File: src/rtl/dmem_arb_pkg.sv
// Shared types and constants for the data-memory port arbiter.
package dmem_arb_pkg;

    localparam int unsigned WORD_BYTES = 8;
    localparam int unsigned ADDR_W     = 64;
    localparam int unsigned DATA_W     = 64;

    typedef enum logic [1:0] {
        IDLE   = 2'd0,
        ACCESS = 2'd1,
        RESP   = 2'd2
    } state_t;

    typedef enum logic {
        OWN_C = 1'b0,
        OWN_L = 1'b1
    } owner_t;

    // Request payload as presented by either port
    typedef struct packed {
        logic              we;
        logic [ADDR_W-1:0] addr;
        logic [DATA_W-1:0] wdata;
    } dmem_req_t;

endpackage

File: src/rtl/dmem_rr_picker.sv
// Combinational winner selection between the core and loader ports.
module dmem_rr_picker
    import dmem_arb_pkg::*;
#(
    parameter int unsigned FIXED_PRI = 0
) (
    input  logic   c_req,
    input  logic   l_req,
    input  owner_t last_owner,
    output owner_t winner
);

    // On a tie: core always under fixed priority, else whoever did not go last
    always_comb begin
        winner = OWN_C;
        if (c_req && l_req) begin
            if (FIXED_PRI != 0) begin
                winner = OWN_C;
            end else begin
                winner = (last_owner == OWN_C) ? OWN_L : OWN_C;
            end
        end else if (l_req) begin
            winner = OWN_L;
        end
    end

endmodule

File: src/rtl/dmem_port_arbiter.sv
// Two-port arbiter/sequencer for the 64-bit data memory: IDLE -> ACCESS -> RESP per transaction.
// Optional build macro DMEM_ALIGN_CHECK_EN also rejects addresses with addr[2:0] != 0.
module dmem_port_arbiter
    import dmem_arb_pkg::*;
#(
    parameter int unsigned MEM_BYTES = 64,
    parameter int unsigned FIXED_PRI = 0
) (
    input  logic              clk,
    input  logic              reset,
    input  logic              c_req,
    input  logic              c_we,
    input  logic [ADDR_W-1:0] c_addr,
    input  logic [DATA_W-1:0] c_wdata,
    output logic              c_gnt,
    output logic              c_rvalid,
    output logic              c_err,
    input  logic              l_req,
    input  logic              l_we,
    input  logic [ADDR_W-1:0] l_addr,
    input  logic [DATA_W-1:0] l_wdata,
    output logic              l_gnt,
    output logic              l_rvalid,
    output logic              l_err,
    output logic [DATA_W-1:0] rdata,
    output logic              core_stall,
    output logic [ADDR_W-1:0] mem_addr,
    output logic [DATA_W-1:0] mem_wdata,
    output logic              mem_write,
    output logic              mem_read,
    input  logic [DATA_W-1:0] mem_rdata
);

    localparam logic [ADDR_W-1:0] MAX_ADDR = ADDR_W'(MEM_BYTES - WORD_BYTES);

    state_t            state, state_nx;
    owner_t            own, own_nx;
    owner_t            last_owner, last_owner_nx;
    owner_t            winner;
    logic              we_q, we_nx;
    dmem_req_t         sel;
    logic              illegal;

    logic              c_gnt_nx, c_rvalid_nx, c_err_nx;
    logic              l_gnt_nx, l_rvalid_nx, l_err_nx;
    logic [DATA_W-1:0] rdata_nx;
    logic [ADDR_W-1:0] mem_addr_nx;
    logic [DATA_W-1:0] mem_wdata_nx;
    logic              mem_write_nx, mem_read_nx;

    dmem_rr_picker #(
        .FIXED_PRI (FIXED_PRI)
    ) u_picker (
        .c_req      (c_req),
        .l_req      (l_req),
        .last_owner (last_owner),
        .winner     (winner)
    );

    // Winner's payload and its legality
    always_comb begin
        sel.we    = c_we;
        sel.addr  = c_addr;
        sel.wdata = c_wdata;
        if (winner == OWN_L) begin
            sel.we    = l_we;
            sel.addr  = l_addr;
            sel.wdata = l_wdata;
        end
`ifdef DMEM_ALIGN_CHECK_EN
        illegal = (sel.addr > MAX_ADDR) || (sel.addr[2:0] != 3'd0);
`else
        illegal = (sel.addr > MAX_ADDR);
`endif
    end

    // Next state and next registered outputs; mem_* registers double as the latched address/data
    always_comb begin
        state_nx      = state;
        own_nx        = own;
        last_owner_nx = last_owner;
        we_nx         = we_q;
        rdata_nx      = rdata;
        c_gnt_nx      = 1'b0;
        c_rvalid_nx   = 1'b0;
        c_err_nx      = 1'b0;
        l_gnt_nx      = 1'b0;
        l_rvalid_nx   = 1'b0;
        l_err_nx      = 1'b0;
        mem_addr_nx   = '0;
        mem_wdata_nx  = '0;
        mem_write_nx  = 1'b0;
        mem_read_nx   = 1'b0;

        case (state)
            IDLE: begin
                if (c_req || l_req) begin
                    own_nx = winner;
                    we_nx  = sel.we;
                    if (illegal) begin
                        state_nx = RESP;
                        c_gnt_nx = (winner == OWN_C);
                        c_err_nx = (winner == OWN_C);
                        l_gnt_nx = (winner == OWN_L);
                        l_err_nx = (winner == OWN_L);
                    end else begin
                        state_nx     = ACCESS;
                        mem_addr_nx  = sel.addr;
                        mem_wdata_nx = sel.wdata;
                        mem_write_nx = sel.we;
                        mem_read_nx  = ~sel.we;
                    end
                end
            end
            ACCESS: begin
                state_nx    = RESP;
                if (!we_q) begin
                    rdata_nx = mem_rdata;
                end
                c_gnt_nx    = (own == OWN_C);
                c_rvalid_nx = (own == OWN_C) && !we_q;
                l_gnt_nx    = (own == OWN_L);
                l_rvalid_nx = (own == OWN_L) && !we_q;
            end
            RESP: begin
                state_nx      = IDLE;
                last_owner_nx = own;
            end
            default: begin
                state_nx = IDLE;
            end
        endcase
    end

    always_ff @(posedge clk or negedge reset) begin
        if (!reset) begin
            state      <= IDLE;
            own        <= OWN_C;
            last_owner <= OWN_L;
            we_q       <= 1'b0;
            rdata      <= '0;
            c_gnt      <= 1'b0;
            c_rvalid   <= 1'b0;
            c_err      <= 1'b0;
            l_gnt      <= 1'b0;
            l_rvalid   <= 1'b0;
            l_err      <= 1'b0;
            mem_addr   <= '0;
            mem_wdata  <= '0;
            mem_write  <= 1'b0;
            mem_read   <= 1'b0;
        end else begin
            state      <= state_nx;
            own        <= own_nx;
            last_owner <= last_owner_nx;
            we_q       <= we_nx;
            rdata      <= rdata_nx;
            c_gnt      <= c_gnt_nx;
            c_rvalid   <= c_rvalid_nx;
            c_err      <= c_err_nx;
            l_gnt      <= l_gnt_nx;
            l_rvalid   <= l_rvalid_nx;
            l_err      <= l_err_nx;
            mem_addr   <= mem_addr_nx;
            mem_wdata  <= mem_wdata_nx;
            mem_write  <= mem_write_nx;
            mem_read   <= mem_read_nx;
        end
    end

    assign core_stall = c_req & ~c_gnt;

endmodule
File: config.mk
export PLATFORM = asap7
export DESIGN_NAME = dmem_port_arbiter
export DESIGN_NICKNAME = d
export VERILOG_FILES = /design/src/rtl/dmem_arb_pkg.sv /design/src/rtl/dmem_rr_picker.sv /design/src/rtl/dmem_port_arbiter.sv
export SDC_FILE = /design/constraint.sdc
export NUM_CORES = 1
export LEC_CHECK = 0
export ABC_CLOCK_PERIOD_IN_PS = 430
export BUFFER_PORTS_ARGS = -buffer_cell BUFx2_ASAP7_75t_R
export CAP_MARGIN = 20
export CORE_AREA = 1 1 17 17.2
export CORNER = TC
export DETAILED_ROUTE_END_ITERATION = 8
export DIE_AREA = 0 0 18 18.2
export PLACE_DENSITY_LB_ADDON = 0.25
export RECOVER_POWER = 100
export SLEW_MARGIN = 20
export SYNTH_ARGS = -nofsm -noshare
export SYNTH_HDL_FRONTEND = slang
export SYNTH_SLANG_ARGS = --single-unit
File: constraint.sdc
# times in ps, capacitances in fF
create_clock -name clk -period 430 [get_ports clk]
set_input_delay 64.5 -clock clk [delete_from_list [all_inputs] [get_ports clk]]
set_output_delay 64.5 -clock clk [all_outputs]
set_load 1 [all_outputs]
# Word level (Yosys, flattened, before mapping)
# Index checks and enable logic that the tools add are counted.
word_totals:
  regBits: 205
  wordCells: 62
  inputBits: 326
  out_inout_bits: 201
classes:
  reduce_logical: 8
  muxes: 29
  eq_ne: 3
  n_bitwise: 6
  n_lt_le_gt_ge: 1
op_table:
  columns: ["operator", "n"]
  rows:
  - ["2-to-1 mux 64 bit", 6]
  - ["2-to-1 mux 129 bit", 1]
  - ["> comparator 64 x 6 -> 1 bit, second input constant", 1]
  - ["2-to-1 mux 1 bit", 17]
  - ["NOT 1 bit", 5]
  - ["2-to-1 mux 2 bit", 2]
  - ["one-hot mux 1 bit (2 select lines)", 2]
  - ["one-hot mux 2 bit (2 select lines)", 1]
  - ["AND reduction 2 bit", 2]
  - ["logical AND 1 bit", 3]
  - ["== test 2 x 1 -> 1 bit, second input constant", 1]
  - ["== test 2 bit, second input constant", 1]
  - ["logical NOT 2 bit", 1]
  - ["!= test 2 bit, second input constant", 1]
  - ["AND 1 bit", 1]
  - ["logical NOT 1 bit", 1]
  - ["logical OR 1 bit", 1]

# Longest topological paths before layout
# Gate-level depths: netlist of run 1.
depth:
  ltp_word: 7
  depth_mapped: 9

# Modules after synthesis
# A second synthesis of run 1 with hierarchy kept.
hier_totals:
  hier_cells: 800
  area_unflattened_um2: 107.178
modules_own_cells:
  columns: ["mod", "cells_each", "area_per_inst_um2", "instances", "seq_area_each_um2"]
  rows:
  - ["dmem_port_arbiter", 798, 107.003, 1, 55.725]
  - ["dmem_rr_picker", 2, 0.175, 1, 0.000]

# Worst setup path after synthesis of run 1
# OpenSTA, ideal clock, no wires.
synth_timing:
  path_kind: "in2reg"
  from: "input port c_addr[54]"
  to: "register state[0]"
  setup_slack_ps: 90.6
  path_buffers: 2
  stages: 8
  t_arrival_ps: 320.8
  path_cell_list: "OR4x1 -> OR5x1 -> OR4x1 -> AO32x1 -> AOI221x1 -> BUFx6f -> BUFx12f -> AND2x4"
synth_between:
  elab_chain_cells: 5
synth_rtl:
  columns: ["element", "line", "rtl"]
  rows:
  - ["from (decl)", "dmem_port_arbiter.sv:13", "input logic [ADDR_W-1:0] c_addr,"]
  - ["2-to-1 mux 129 bit", "dmem_port_arbiter.sv:65", "if (winner == OWN_L) begin"]
  - ["> comparator 64 x 6 -> 1 bit", "dmem_port_arbiter.sv:73", "illegal = (sel.addr > MAX_ADDR);"]
  - ["2-to-1 mux 2 bit", "dmem_port_arbiter.sv:100", "if (illegal) begin"]
  - ["2-to-1 mux 2 bit", "dmem_port_arbiter.sv:97", "if (c_req || l_req) begin"]
  - ["one-hot mux 2 bit (2 select lines)", "dmem_port_arbiter.sv:95", "case (state)"]
  - ["to (signal assigned)", "dmem_port_arbiter.sv:153", "state <= state_nx;"]
  - ["to (decl)", "dmem_port_arbiter.sv:36", "state_t state, state_nx;"]
# Every way passes these cells. The select of a mux whose other input is x is not followed.
# A chain may end at the register's enable or synchronous reset.

# Final worst setup path of run 1
layout_timing:
  from: "register state[1]"
  to: "register rdata[46]"
layout_between:
  elab_chain_cells: 2
layout_rtl:
  columns: ["element", "line", "rtl"]
  rows:
  - ["== test 2 x 1 -> 1 bit", "dmem_port_arbiter.sv:95", null]
  - ["AND reduction 2 bit (no source line)", null, null]
  - ["to (signal assigned)", "dmem_port_arbiter.sv:157", "rdata <= rdata_nx;"]
  - ["to (decl)", "dmem_port_arbiter.sv:25", "output logic [DATA_W-1:0] rdata,"]
# Every way passes these cells.

==> run_results.csv, run 1 <==
group,metric,value,unit
routing,routedWlPerCell,2.06,um
finish,final_layout_size_suffix_gt1_frac,0.463,
synth,synth_commonest_cells,"150 x INVx1_ASAP7_75t_R, 147 x DFFASRHQNx1_ASAP7_75t_R, 101 x BUFx2_ASAP7_75t_R, 71 x AO21x1_ASAP7_75t_R, 65 x AO32x1_ASAP7_75t_R",
clocking,cts-root-to-sink-buffers,2,
sta,worst_clock_skew,9.70,ps
worst_setup_path,worst-r2r-cell-count,4,
die,fp-row-count,59,
synth,post-synth-top-count-cell,"INVx1_ASAP7_75t_R",
synth,postSynthRegisterBits,147,
power,switching_share,0.339,
power,net-switching-power,0.248,mW
power,seq_power_share,0.317,
die,boundaryPins,527,
worst_setup_path,critical_path_buf_inv_count,1,
clocking,clk_latency,88,ps
sta,unrepaired_setup_endpoints_after_global_routing,"no",
sta,remaining_max_slew_budget_at_the_tightest_pin,0.0109,
job,max_cap_violations,0,
sta,final-max-slew-violation-count,0,
synth,largest_family_of_logic_cells_by_synthesized_area,"simple AND/OR/NAND/NOR gates",
sta,maxClockFrequency,2.83,GHz
power,power-per-cell-area,4780,nW/um^2
routing,drt_first_iter_violations,306,
routing,post-route-drc-count,0,
placed_design,buffer_ports.inserted,468,
finish,postLayoutCellArea,153,um^2
finish,synthToLayoutAreaGrowth,45.9,%
sta,final.period_utilization,0.823,
outcome,status,"completed",
clocking,clock_tree_from_tritoncts,"done",
synth,dominantRegCellSynth,"DFFASRHQNx1_ASAP7_75t_R",
clocking,clk_pin_slew_worst_paths,17,ps
routing,routed_wire_length,3160,um
synth,synth_top_area_cell,"DFFASRHQNx1_ASAP7_75t_R",
worst_setup_path,timing.critical_path.arrival,430,ps
die,start_util,0.412,
routing,drt-vias-per-instance,6.08,
clocking,numCtsBuffers,17,
synth,synth_simple_gate_area_frac,0.179,
worst_setup_path,critical_path_depth,4,
power,comb_power_share,0.197,
die,area_of_the_placeable_core,254,um^2
sta,finalHoldViolations,0,
global_routing,global_route_wire_length_before_repair,4660,um
sta,worstMarginPinSlew,317,ps
routing,final_antenna_net_count,0,
synth,ys_warn_count,1,
synth,ys_async_sr_fraction,1.00,
power,p_leak,117,nW
power,internal_power,0.483,mW
worst_setup_path,worstSetupEndpointType,"register",
synth,synth_cell_type_count,25,
hold_path,hold_path_class,"input port to register",
worst_setup_path,worst_path_max_delay_cell,"BUFx3_ASAP7_75t_R",
hold_path,hold_path_depth,3,
global_routing,grt_start_max_net_pins,92,
placed_design,dpl.cell_count,1442,
worst_setup_path,worst_path_largest_cell_delay,117,ps
clocking,holdBufCountCts,62,
clocking,cts_root_buffer,"BUFx4_ASAP7_75t_R",
worst_setup_path,timing.critical_path.from_type,"register",
placed_design,place.gp.congestion,0.647,
clocking,htree_num_levels,4,
synth,synth-compound-area-share,0.147,
die,floorplan.die.height,18.2,um
synth,post_synth_instance_area,105,um^2
worst_setup_path,path_cells,"AND3x1 > BUFx3 > NOR2x1 > AO21x1",
finish,stdcell_count,1538,
synth,postSynthCellCount,747,
clocking,cts.repair_timing.setup_buffer_count,0,
synth,synth_adder_area_share,0,
placed_design,post_dp_cell_area,144,um^2
synth,synth_seq_area_share,0.533,
clocking,cts-resized-gates,0,
synth,yosys.area.top_type_share,0.533,
routing,route.vias.total,9352,
routing,drt_first_pass_iters,4,
placed_design,dp_slack,47.8,ps
sta,setup_tns,0,ps
die,floorplan.die_area,328,um^2
sta,timing.final.setup_violations,0,
worst_setup_path,crit_path_max_fanout,91,
global_routing,first_global_vias,9317,
sta,finalWorstSetupSlack,76.3,ps
global_routing,grt-ovfl-total,0,
finish,nFillCells,1392,
finish,antenna_cells_inserted,0,
clocking,cts_num_sinks,147,
power,peakVddDrop,2.76,mV
synth,netlist_top_cells_area,"DFFASRHQNx1_ASAP7_75t_R 53%, AO32x1_ASAP7_75t_R 7.2%, BUFx2_ASAP7_75t_R 7.0%",
worst_setup_path,critPathTopFamily,"buffers and inverters",
worst_setup_path,required_time_of_the_critical_path,506,ps
finish,nets,1734,
die,die_x,18,um
global_routing,grt_util_all_layers,0.113,
power,pwr-share-clk,0.486,
worst_setup_path,path_class,"register to register",
placed_design,place.detailed.hpwl,2570,um
sta,layout_min_cycle_time,354,ps
synth,yosys.area_share.xor_xnor,0,
synth,syn_avg_cell_area,0.140,um^2
routing by layer:
layer | track usage | routed length (um) | vias to the layer above
M3 | 0.223 | 1460 | 862
M2 | 0.224 | 959 | 4707
M4 | 0.0606 | 474 | 286
M7 | 0 | 0 | -
M1 | - | - | 3495
M6 | 0 | 0 | 0
M5 | 0.0525 | 271 | 2
registers in the layout, indices dropped and copies added, names as in the netlist:
| name | count |
|---|---|
| c_rvalid | 1 |
| own | 1 |
| l_gnt | 1 |
| mem_read | 1 |
| we_q | 1 |
| mem_wdata | 64 |
| c_err | 1 |
| mem_write | 1 |
| rdata | 64 |
| mem_addr | 6 |
| l_rvalid | 1 |
| l_err | 1 |
| last_owner | 1 |
| state | 2 |
| c_gnt | 1 |
path summary, 6_finish.rpt:
check	startpoint	endpoint	slack [ps]
max	state[1]	rdata[46]	76
min	l_req	state[1]	7
max reg2reg	state[1]	rdata[46]	76
min reg2reg	own	own	68
max in group asynchronous	reset	mem_wdata[39]	158
min in group asynchronous	reset	rdata[40]	42
tightest hold or removal path: cells and delay by family:
family                 cells  cell delay (ps)
buffers and inverters      1               21
AOI/OAI and AO/OA          2               24
logic make-up after synthesis:
| family | after synthesis |
|---|---|
| buffers and inverters | 255 |
| other | 2 |
| AOI/OAI and AO/OA | 149 |
| DFF | 147 |
| and+or+nand+nor | 194 |
stage by stage:
step | power (mW) | hold WS [ps] | util
finish | 0.730 | 7.00 | 0.601
global route | 0.758 | 6.09 | 0.601
CTS | 0.736 | 0.341 | 0.605
detailed placement | 0.371 | 68.5 | 0.568
global placement | 0.370 | 67.7 | 0.568
floorplan | 0.314 | 37.8 | -
cells in the final DEF, fill, tap and decap left out, drive strengths merged:
master     instances
AOI21              1
TIEHI            147
OR3                1
INV              162
BUF              562
CKINVDC            1
OAI21              5
OR4               22
OAI22              2
NAND2              1
AND2              78
TIELO             58
OA211              2
NOR2              66
DFFASRHQN        147
AO32              65
AO21              71
OR5               14
AND3              12
AOI221             1
OA21               2
cell type report:
type | instances | area [um^2] | share of cell area
tap | 118 | 3.44 | 0.0225
clock buffer | 18 | 3.44 | 0.0225
clock inverter | 13 | 1.49 | 0.00974
multi-input combinational | 343 | 33.2 | 0.217
inverter | 150 | 6.56 | 0.0430
tie | 205 | 8.97 | 0.0588
sequential | 147 | 55.7 | 0.365
timing repair buffer | 544 | 39.8 | 0.261
power groups by stage:
stage	logic, mW	clock network [mW]	registers [mW]
floorplan	0.0783	0	0.236
global placement	0.133	0	0.237
detailed placement	0.134	0	0.237
CTS	0.144	0.360	0.231
global route	0.152	0.374	0.231
finish	0.144	0.355	0.231
(Power assumes the default switching activity.)
==> run 2, diff against run 1 <==
- ABC_CLOCK_PERIOD_IN_PS: 430 -> 295
- CORE_AREA: 1 1 17 17.2 -> default
- CORE_MARGIN: default -> 1
- CORE_UTILIZATION: default -> 40
- DIE_AREA: 0 0 18 18.2 -> default
- clock period: 430 -> 295 ps (I/O delays scaled with it)
==> run_results.csv, run 2 (synthesis gave the netlist of run 1 again) <==
group,metric,value,unit
die,boundaryPins,527,
worst_setup_path,path_class,"register to register",
finish,biggestRegsByFlops,"mem_wdata x64, rdata x64, mem_addr x6",
sta,worstMarginPinSlew,268,ps
routing,routed_wire_length,3520,um
hold_path,hold_endpoint,"mem_wdata[1]",
sta,finalHoldViolations,0,
power,comb_power_share,0.239,
clocking,cts-root-to-sink-buffers,2,
sta,maxClockFrequency,3.18,GHz
outcome,status,"complete, but fails checks",
hold_path,hold_path_class,"input port to register",
worst_setup_path,crit_path_max_fanout,12,
power,peakVddDrop,3.72,mV
die,area_of_the_placeable_core,256,um^2
clocking,cts_num_sinks,147,
sta,remaining_max_slew_budget_at_the_tightest_pin,0.162,
placed_design,place.detailed.hpwl,2590,um
clocking,clock_tree_from_tritoncts,"done",
finish,nets,1946,
worst_setup_path,required_time_of_the_critical_path,358,ps
worst_setup_path,path_cells,"OA21x2 > OR5x1 > OR4x1 > AOI221x1 > BUFx6f > BUFx10 > AND3x1",
power,pwr-share-clk,0.466,
sta,timing.final.setup_violations,77,
sta,layout_min_cycle_time,315,ps
placed_design,place.gp.congestion,0.649,
power,power-per-cell-area,6670,nW/um^2
worst_setup_path,worst-r2r-cell-count,7,
worst_setup_path,timing.critical_path.arrival,378,ps
placed_design,buffer_ports.inserted,468,
hold_path,hold_path_startpoint,"l_wdata[1]",
hold_path,hold_path_depth,3,
global_routing,global_route_wire_length_before_repair,5180,um
clocking,cts_root_buffer,"BUFx4_ASAP7_75t_R",
sta,finalWorstSetupSlack,-19.7,ps
power,seq_power_share,0.296,
sta,hold_slack,2.30,ps
die,floorplan.die_area,330,um^2
worst_setup_path,reg2reg_from,"last_owner",
placed_design,post_dp_cell_area,146,um^2
routing,post-route-drc-count,0,
power,net-switching-power,0.379,mW
outcome,failed_checks,"negative setup slack",
finish,antenna_cells_inserted,0,
power,internal_power,0.758,mW
power,p_leak,138,nW
routing,m4_wl_post_dr,569,um
worst_setup_path,worst_path_max_delay_cell,"DFFASRHQNx1_ASAP7_75t_R",
worst_setup_path,reg2reg_to,"mem_write",
worst_setup_path,worst_path_largest_cell_delay,71,ps
job,max_cap_violations,0,
global_routing,grt_util_all_layers,0.124,
routing,wl_m3,1660,um
routing,drt_first_iter_violations,258,
finish,synthToLayoutAreaGrowth,63.0,%
die,start_util,0.408,
die,floorplan.die.height,18.2,um
finish,postLayoutCellArea,171,um^2
routing,routedWlPerCell,2.01,um
global_routing,first_global_vias,10309,
sta,final.period_utilization,1.07,
die,fp-row-count,59,
worst_setup_path,timing.critical_path.from_type,"register",
routing,route.vias.total,10426,
worst_setup_path,worstSetupEndpointType,"register",
routing,detail_route.wirelength.m2,999,um
clocking,clk_latency,84,ps
global_routing,grt-ovfl-total,0,
global_routing,grt_start_max_net_pins,60,
routing,drt_first_pass_iters,4,
finish,final_cell_mix,"736 x BUFx2_ASAP7_75t_R, 150 x INVx1_ASAP7_75t_R, 147 x DFFASRHQNx1_ASAP7_75t_R, 147 x TIEHIx1_ASAP7_75t_R, 71 x AO21x1_ASAP7_75t_R",
worst_setup_path,critical_path_buf_inv_count,2,
routing,final_antenna_net_count,0,
sta,worst_clock_skew,5.95,ps
sta,unrepaired_setup_endpoints_after_global_routing,"yes",
routing,drt-vias-per-instance,5.95,
clocking,numCtsBuffers,17,
clocking,clk_pin_slew_worst_paths,16,ps
clocking,htree_num_levels,4,
worst_setup_path,critPathTopFamily,"simple AND/OR/NAND/NOR gates",
finish,final_layout_size_suffix_gt1_frac,0.534,
sta,final-max-slew-violation-count,0,
die,die_x,18.2,um
finish,leading_cell_type_in_the_layout_fill_and_taps_excluded,"BUFx2_ASAP7_75t_R",
worst_setup_path,rrSetupSlack,-20,ps
power,switching_share,0.333,
-- run 2: area by class of cell --
class | count | area, um^2
Clock buffer | 20 | 3.69
Fill cell | 1292 | 85.8
Clock inverter | 12 | 1.63
Multi-Input combinational cell | 343 | 34.2
Tap cell | 118 | 3.44
Inverter | 150 | 6.56
Timing Repair Buffer | 756 | 56.3
Tie cell | 205 | 8.97
Sequential cell | 147 | 55.7
-- run 2: repair_timing --
item,CTS,global route
cloned,2,1
pin swaps,3,0
resized for setup,10,3
setup buffers,3,0
setup endpoints to repair,78,78
hold buffers,239,18
endpoints found under the hold margin,180,17
-- run 2: worst register-to-register path: stages, from the launching register on --
cell,delay (ps)
DFFASRHQNx1_ASAP7_75t_R,71
OA21x2_ASAP7_75t_R,38
OR5x1_ASAP7_75t_R,49
OR4x1_ASAP7_75t_R,35
AOI221x1_ASAP7_75t_R,20
BUFx6f_ASAP7_75t_R,27
BUFx10_ASAP7_75t_R,28
AND3x1_ASAP7_75t_R,27
-- run 2: worst max-delay path by stage --
stage	to	slack (ps)	cells past startpoint	from
floorplan	state[0]	-19	8	last_owner
global placement	mem_wdata[43]	-35	8	c_addr[54]
detailed placement	mem_wdata[43]	-37	8	l_addr[54]
CTS	mem_write	-16	7	last_owner
global route	mem_write	-29	7	last_owner
finish	mem_write	-20	7	last_owner
-- run 2: power by group through the flow --
stage,clock network [mW],logic (mW),registers [mW]
2_1_floorplan,0,0.115,0.344
4_1_cts,0.537,0.264,0.337
6_report,0.530,0.271,0.337
3_3_place_gp,0,0.203,0.345
5_1_grt,0.557,0.284,0.336
3_5_place_dp,0,0.203,0.345
-- run 2: through the flow --
| step | util | std cells | setup slack, ps | power (mW) | setup TNS (ps) |
|---|---|---|---|---|---|
| floorplan | - | 950 | -19.1 | 0.459 | -608 |
| global placement | 0.569 | 1456 | -34.8 | 0.548 | -2328 |
| detailed placement | 0.569 | 1456 | -36.5 | 0.549 | -2461 |
| CTS | 0.661 | 1732 | -15.7 | 1.14 | -883 |
| global route | 0.665 | 1751 | -29.2 | 1.18 | -1907 |
| finish | 0.665 | 1751 | -19.7 | 1.14 | -1124 |
-- run 2: routing by layer --
metal,part of all wire,global-route usage
M4,0.16,0.0672
M2,0.28,0.240
M3,0.47,0.250
M7,0,0
M5,0.082,0.0574
M6,0,0
==> run 3, diff against run 2 <==
- ABC_CLOCK_PERIOD_IN_PS: 295 -> 400
- CORE_AREA: default -> 1 1 17.3 17.5
- CORE_MARGIN: 1 -> default
- CORE_UTILIZATION: 40 -> default
- DIE_AREA: default -> 0 0 18.3 18.5
- PLACE_DENSITY: default -> 0.75
- PLACE_DENSITY_LB_ADDON: 0.25 -> default
- clock period: 295 -> 400 ps (I/O delays scaled with it)
==> run_results.csv, run 3 (synthesis gave the netlist of run 1 again) <==
group,metric,value,unit
sta,hold_slack,4.85,ps
clocking,clk_pin_slew_worst_paths,16,ps
finish,final_cell_mix,"540 x BUFx2_ASAP7_75t_R, 150 x INVx1_ASAP7_75t_R, 147 x DFFASRHQNx1_ASAP7_75t_R, 147 x TIEHIx1_ASAP7_75t_R, 78 x AND2x2_ASAP7_75t_R",
power,power-per-cell-area,5290,nW/um^2
worst_setup_path,timing.critical_path.from_type,"register",
global_routing,grt_use_m2,0.223,
die,die_x,18.3,um
power,p_leak,119,nW
sta,finalHoldViolations,0,
finish,leading_cell_type_in_the_layout_fill_and_taps_excluded,"BUFx2_ASAP7_75t_R",
global_routing,global_route_wire_length_before_repair,4800,um
outcome,failed_checks,"max-slew violations",
die,fp-row-count,60,
power,seq_power_share,0.305,
outcome,status,"complete, but fails checks",
worst_setup_path,worstSetupEndpointType,"register",
finish,biggestRegsByFlops,"mem_wdata x64, rdata x64, mem_addr x6",
job,max_cap_violations,0,
clocking,htree_num_levels,4,
worst_setup_path,crit_path_max_fanout,59,
sta,setup_tns,0,ps
hold_path,hold_path_startpoint,"c_we",
global_routing,grt_util_m4,0.0619,
power,pwr-share-clk,0.504,
finish,antenna_cells_inserted,0,
placed_design,dp_slack,38.3,ps
worst_setup_path,rrSetupSlack,42,ps
power,peakVddDrop,2.44,mV
clocking,clk_latency,86,ps
finish,nets,1737,
sta,unrepaired_setup_endpoints_after_global_routing,"no",
placed_design,place.gp.congestion,0.658,
power,p_total,0.815,mW
sta,timing.final.setup_violations,0,
finish,stdcell_count,1544,
power,net-switching-power,0.279,mW
global_routing,grt_util_all_layers,0.111,
sta,remaining_max_slew_budget_at_the_tightest_pin,-0.198,
sta,final.period_utilization,0.894,
routing,drt_first_iter_violations,288,
finish,postLayoutCellArea,154,um^2
clocking,cts_root_buffer,"BUFx4_ASAP7_75t_R",
global_routing,global_routing_usage_on_m3,0.219,
die,start_util,0.397,
worst_setup_path,required_time_of_the_critical_path,476,ps
placed_design,dpl.cell_count,1447,
finish,nFillCells,1339,
die,area_of_the_placeable_core,263,um^2
global_routing,first_global_vias,9229,
worst_setup_path,path_class,"register to register",
sta,maxClockFrequency,2.80,GHz
clocking,cts-root-to-sink-buffers,2,
die,floorplan.die.height,18.5,um
routing,route.vias.total,9521,
routing,final_antenna_net_count,0,
worst_setup_path,worst-r2r-cell-count,5,
finish,synthToLayoutAreaGrowth,47.3,%
die,floorplan.die_area,339,um^2
clocking,numCtsBuffers,17,
placed_design,post_dp_cell_area,145,um^2
clocking,clock_tree_from_tritoncts,"done",
worst_setup_path,reg2reg_from,"state[0]",
routing,routed_wire_length,3210,um
finish,post-route-util,0.585,
worst_setup_path,timing.critical_path.arrival,433,ps
die,boundaryPins,527,
clocking,cts-resized-gates,0,
sta,finalWorstSetupSlack,42.5,ps
global_routing,grt_start_max_net_pins,78,
routing,post-route-drc-count,0,
global_routing,grt-ovfl-total,0,
sta,worst_clock_skew,7.10,ps
sta,final-max-slew-violation-count,78,
power,internal_power,0.536,mW
power,switching_share,0.343,
hold_path,hold_endpoint,"mem_read",
sta,worstMarginPinSlew,383,ps
routing,drt_first_pass_iters,4,
routing,routedWlPerCell,2.08,um
routing,drt-vias-per-instance,6.17,
global_routing,most_crowded_layer_after_global_routing,"M2",
sta,layout_min_cycle_time,358,ps
power,comb_power_share,0.191,
worst_setup_path,reg2reg_to,"rdata[37]",
hold_path,hold_path_depth,3,
finish,final_layout_size_suffix_gt1_frac,0.466,
hold_path,hold_path_class,"input port to register",
clocking,cts_num_sinks,147,
placed_design,place.detailed.hpwl,2580,um
placed_design,buffer_ports.inserted,468,
clocking,cts.repair_timing.setup_buffer_count,0,
-- run 3: cell count changes in the layout (fill, tap and decap cells not counted) --
cell                      before  now
BUFx8_ASAP7_75t_R              1    2
AND2x4_ASAP7_75t_R            16    0
BUFx2_ASAP7_75t_R            736  540
BUFx6f_ASAP7_75t_R             7    1
INVx3_ASAP7_75t_R              2    1
INVx6_ASAP7_75t_R              2    1
AND2x2_ASAP7_75t_R            62   78
BUFx4_ASAP7_75t_R              2    1
BUFx3_ASAP7_75t_R             11    5
INVx8_ASAP7_75t_R              0    1
CKINVDCx5p33_ASAP7_75t_R       1    2
BUFx12f_ASAP7_75t_R            2    0
CKINVDCx6p67_ASAP7_75t_R       1    2
-- run 3: worst max-delay path, stage by stage (launching register included) --
cell and delay (ps):
DFFASRHQNx1_ASAP7_75t_R 66, INVx1_ASAP7_75t_R 26, AND3x1_ASAP7_75t_R 76, BUFx3_ASAP7_75t_R 100, NOR2x1_ASAP7_75t_R 33, AO21x1_ASAP7_75t_R 29
-- run 3: layout make-up --
class	instances	area, um^2	area share
inverter	150	6.56	0.0426
timing repair buffer	547	40.2	0.261
tap	120	3.50	0.0227
clock buffer	19	3.72	0.0241
sequential	147	55.7	0.362
tie	205	8.97	0.0582
multi-input combinational	343	33.2	0.216
clock inverter	13	2.26	0.0147
-- run 3: repair_timing --
action,in CTS,in global routing
hold buffers,65,0
setup endpoints to repair,0,0
hold endpoints to repair,104,0
-- run 3: worst max-delay path by stage --
stage                           from        end  slack, ps  cells past startpoint
after floorplan           c_addr[54]   state[0]         65                      8
after global placement    l_addr[54]      c_gnt         41                      9
final                       state[0]  rdata[37]         42                      5
after detailed placement  l_addr[54]      c_gnt         38                      9
after global routing        state[0]  rdata[37]         22                      5
after CTS                 last_owner      c_gnt         59                      7
-- run 3: routing by layer --
metal  up-vias  share of wire  wire length (um)
M7           -              0                 0
M6           0              0                 0
M5           2          0.077               246
M4         276           0.15               497
M3         984           0.46              1490
M2        4757           0.31               981
M1        3502              -                 -
-- run 3: power by group through the flow --
stage / Combinational (mW) / Sequential, mW / Clock (mW)
global route: 0.164 / 0.249 / 0.428
floorplan: 0.0842 / 0.254 / 0
global placement: 0.143 / 0.255 / 0
CTS: 0.156 / 0.249 / 0.415
finish: 0.156 / 0.248 / 0.410
detailed placement: 0.144 / 0.255 / 0
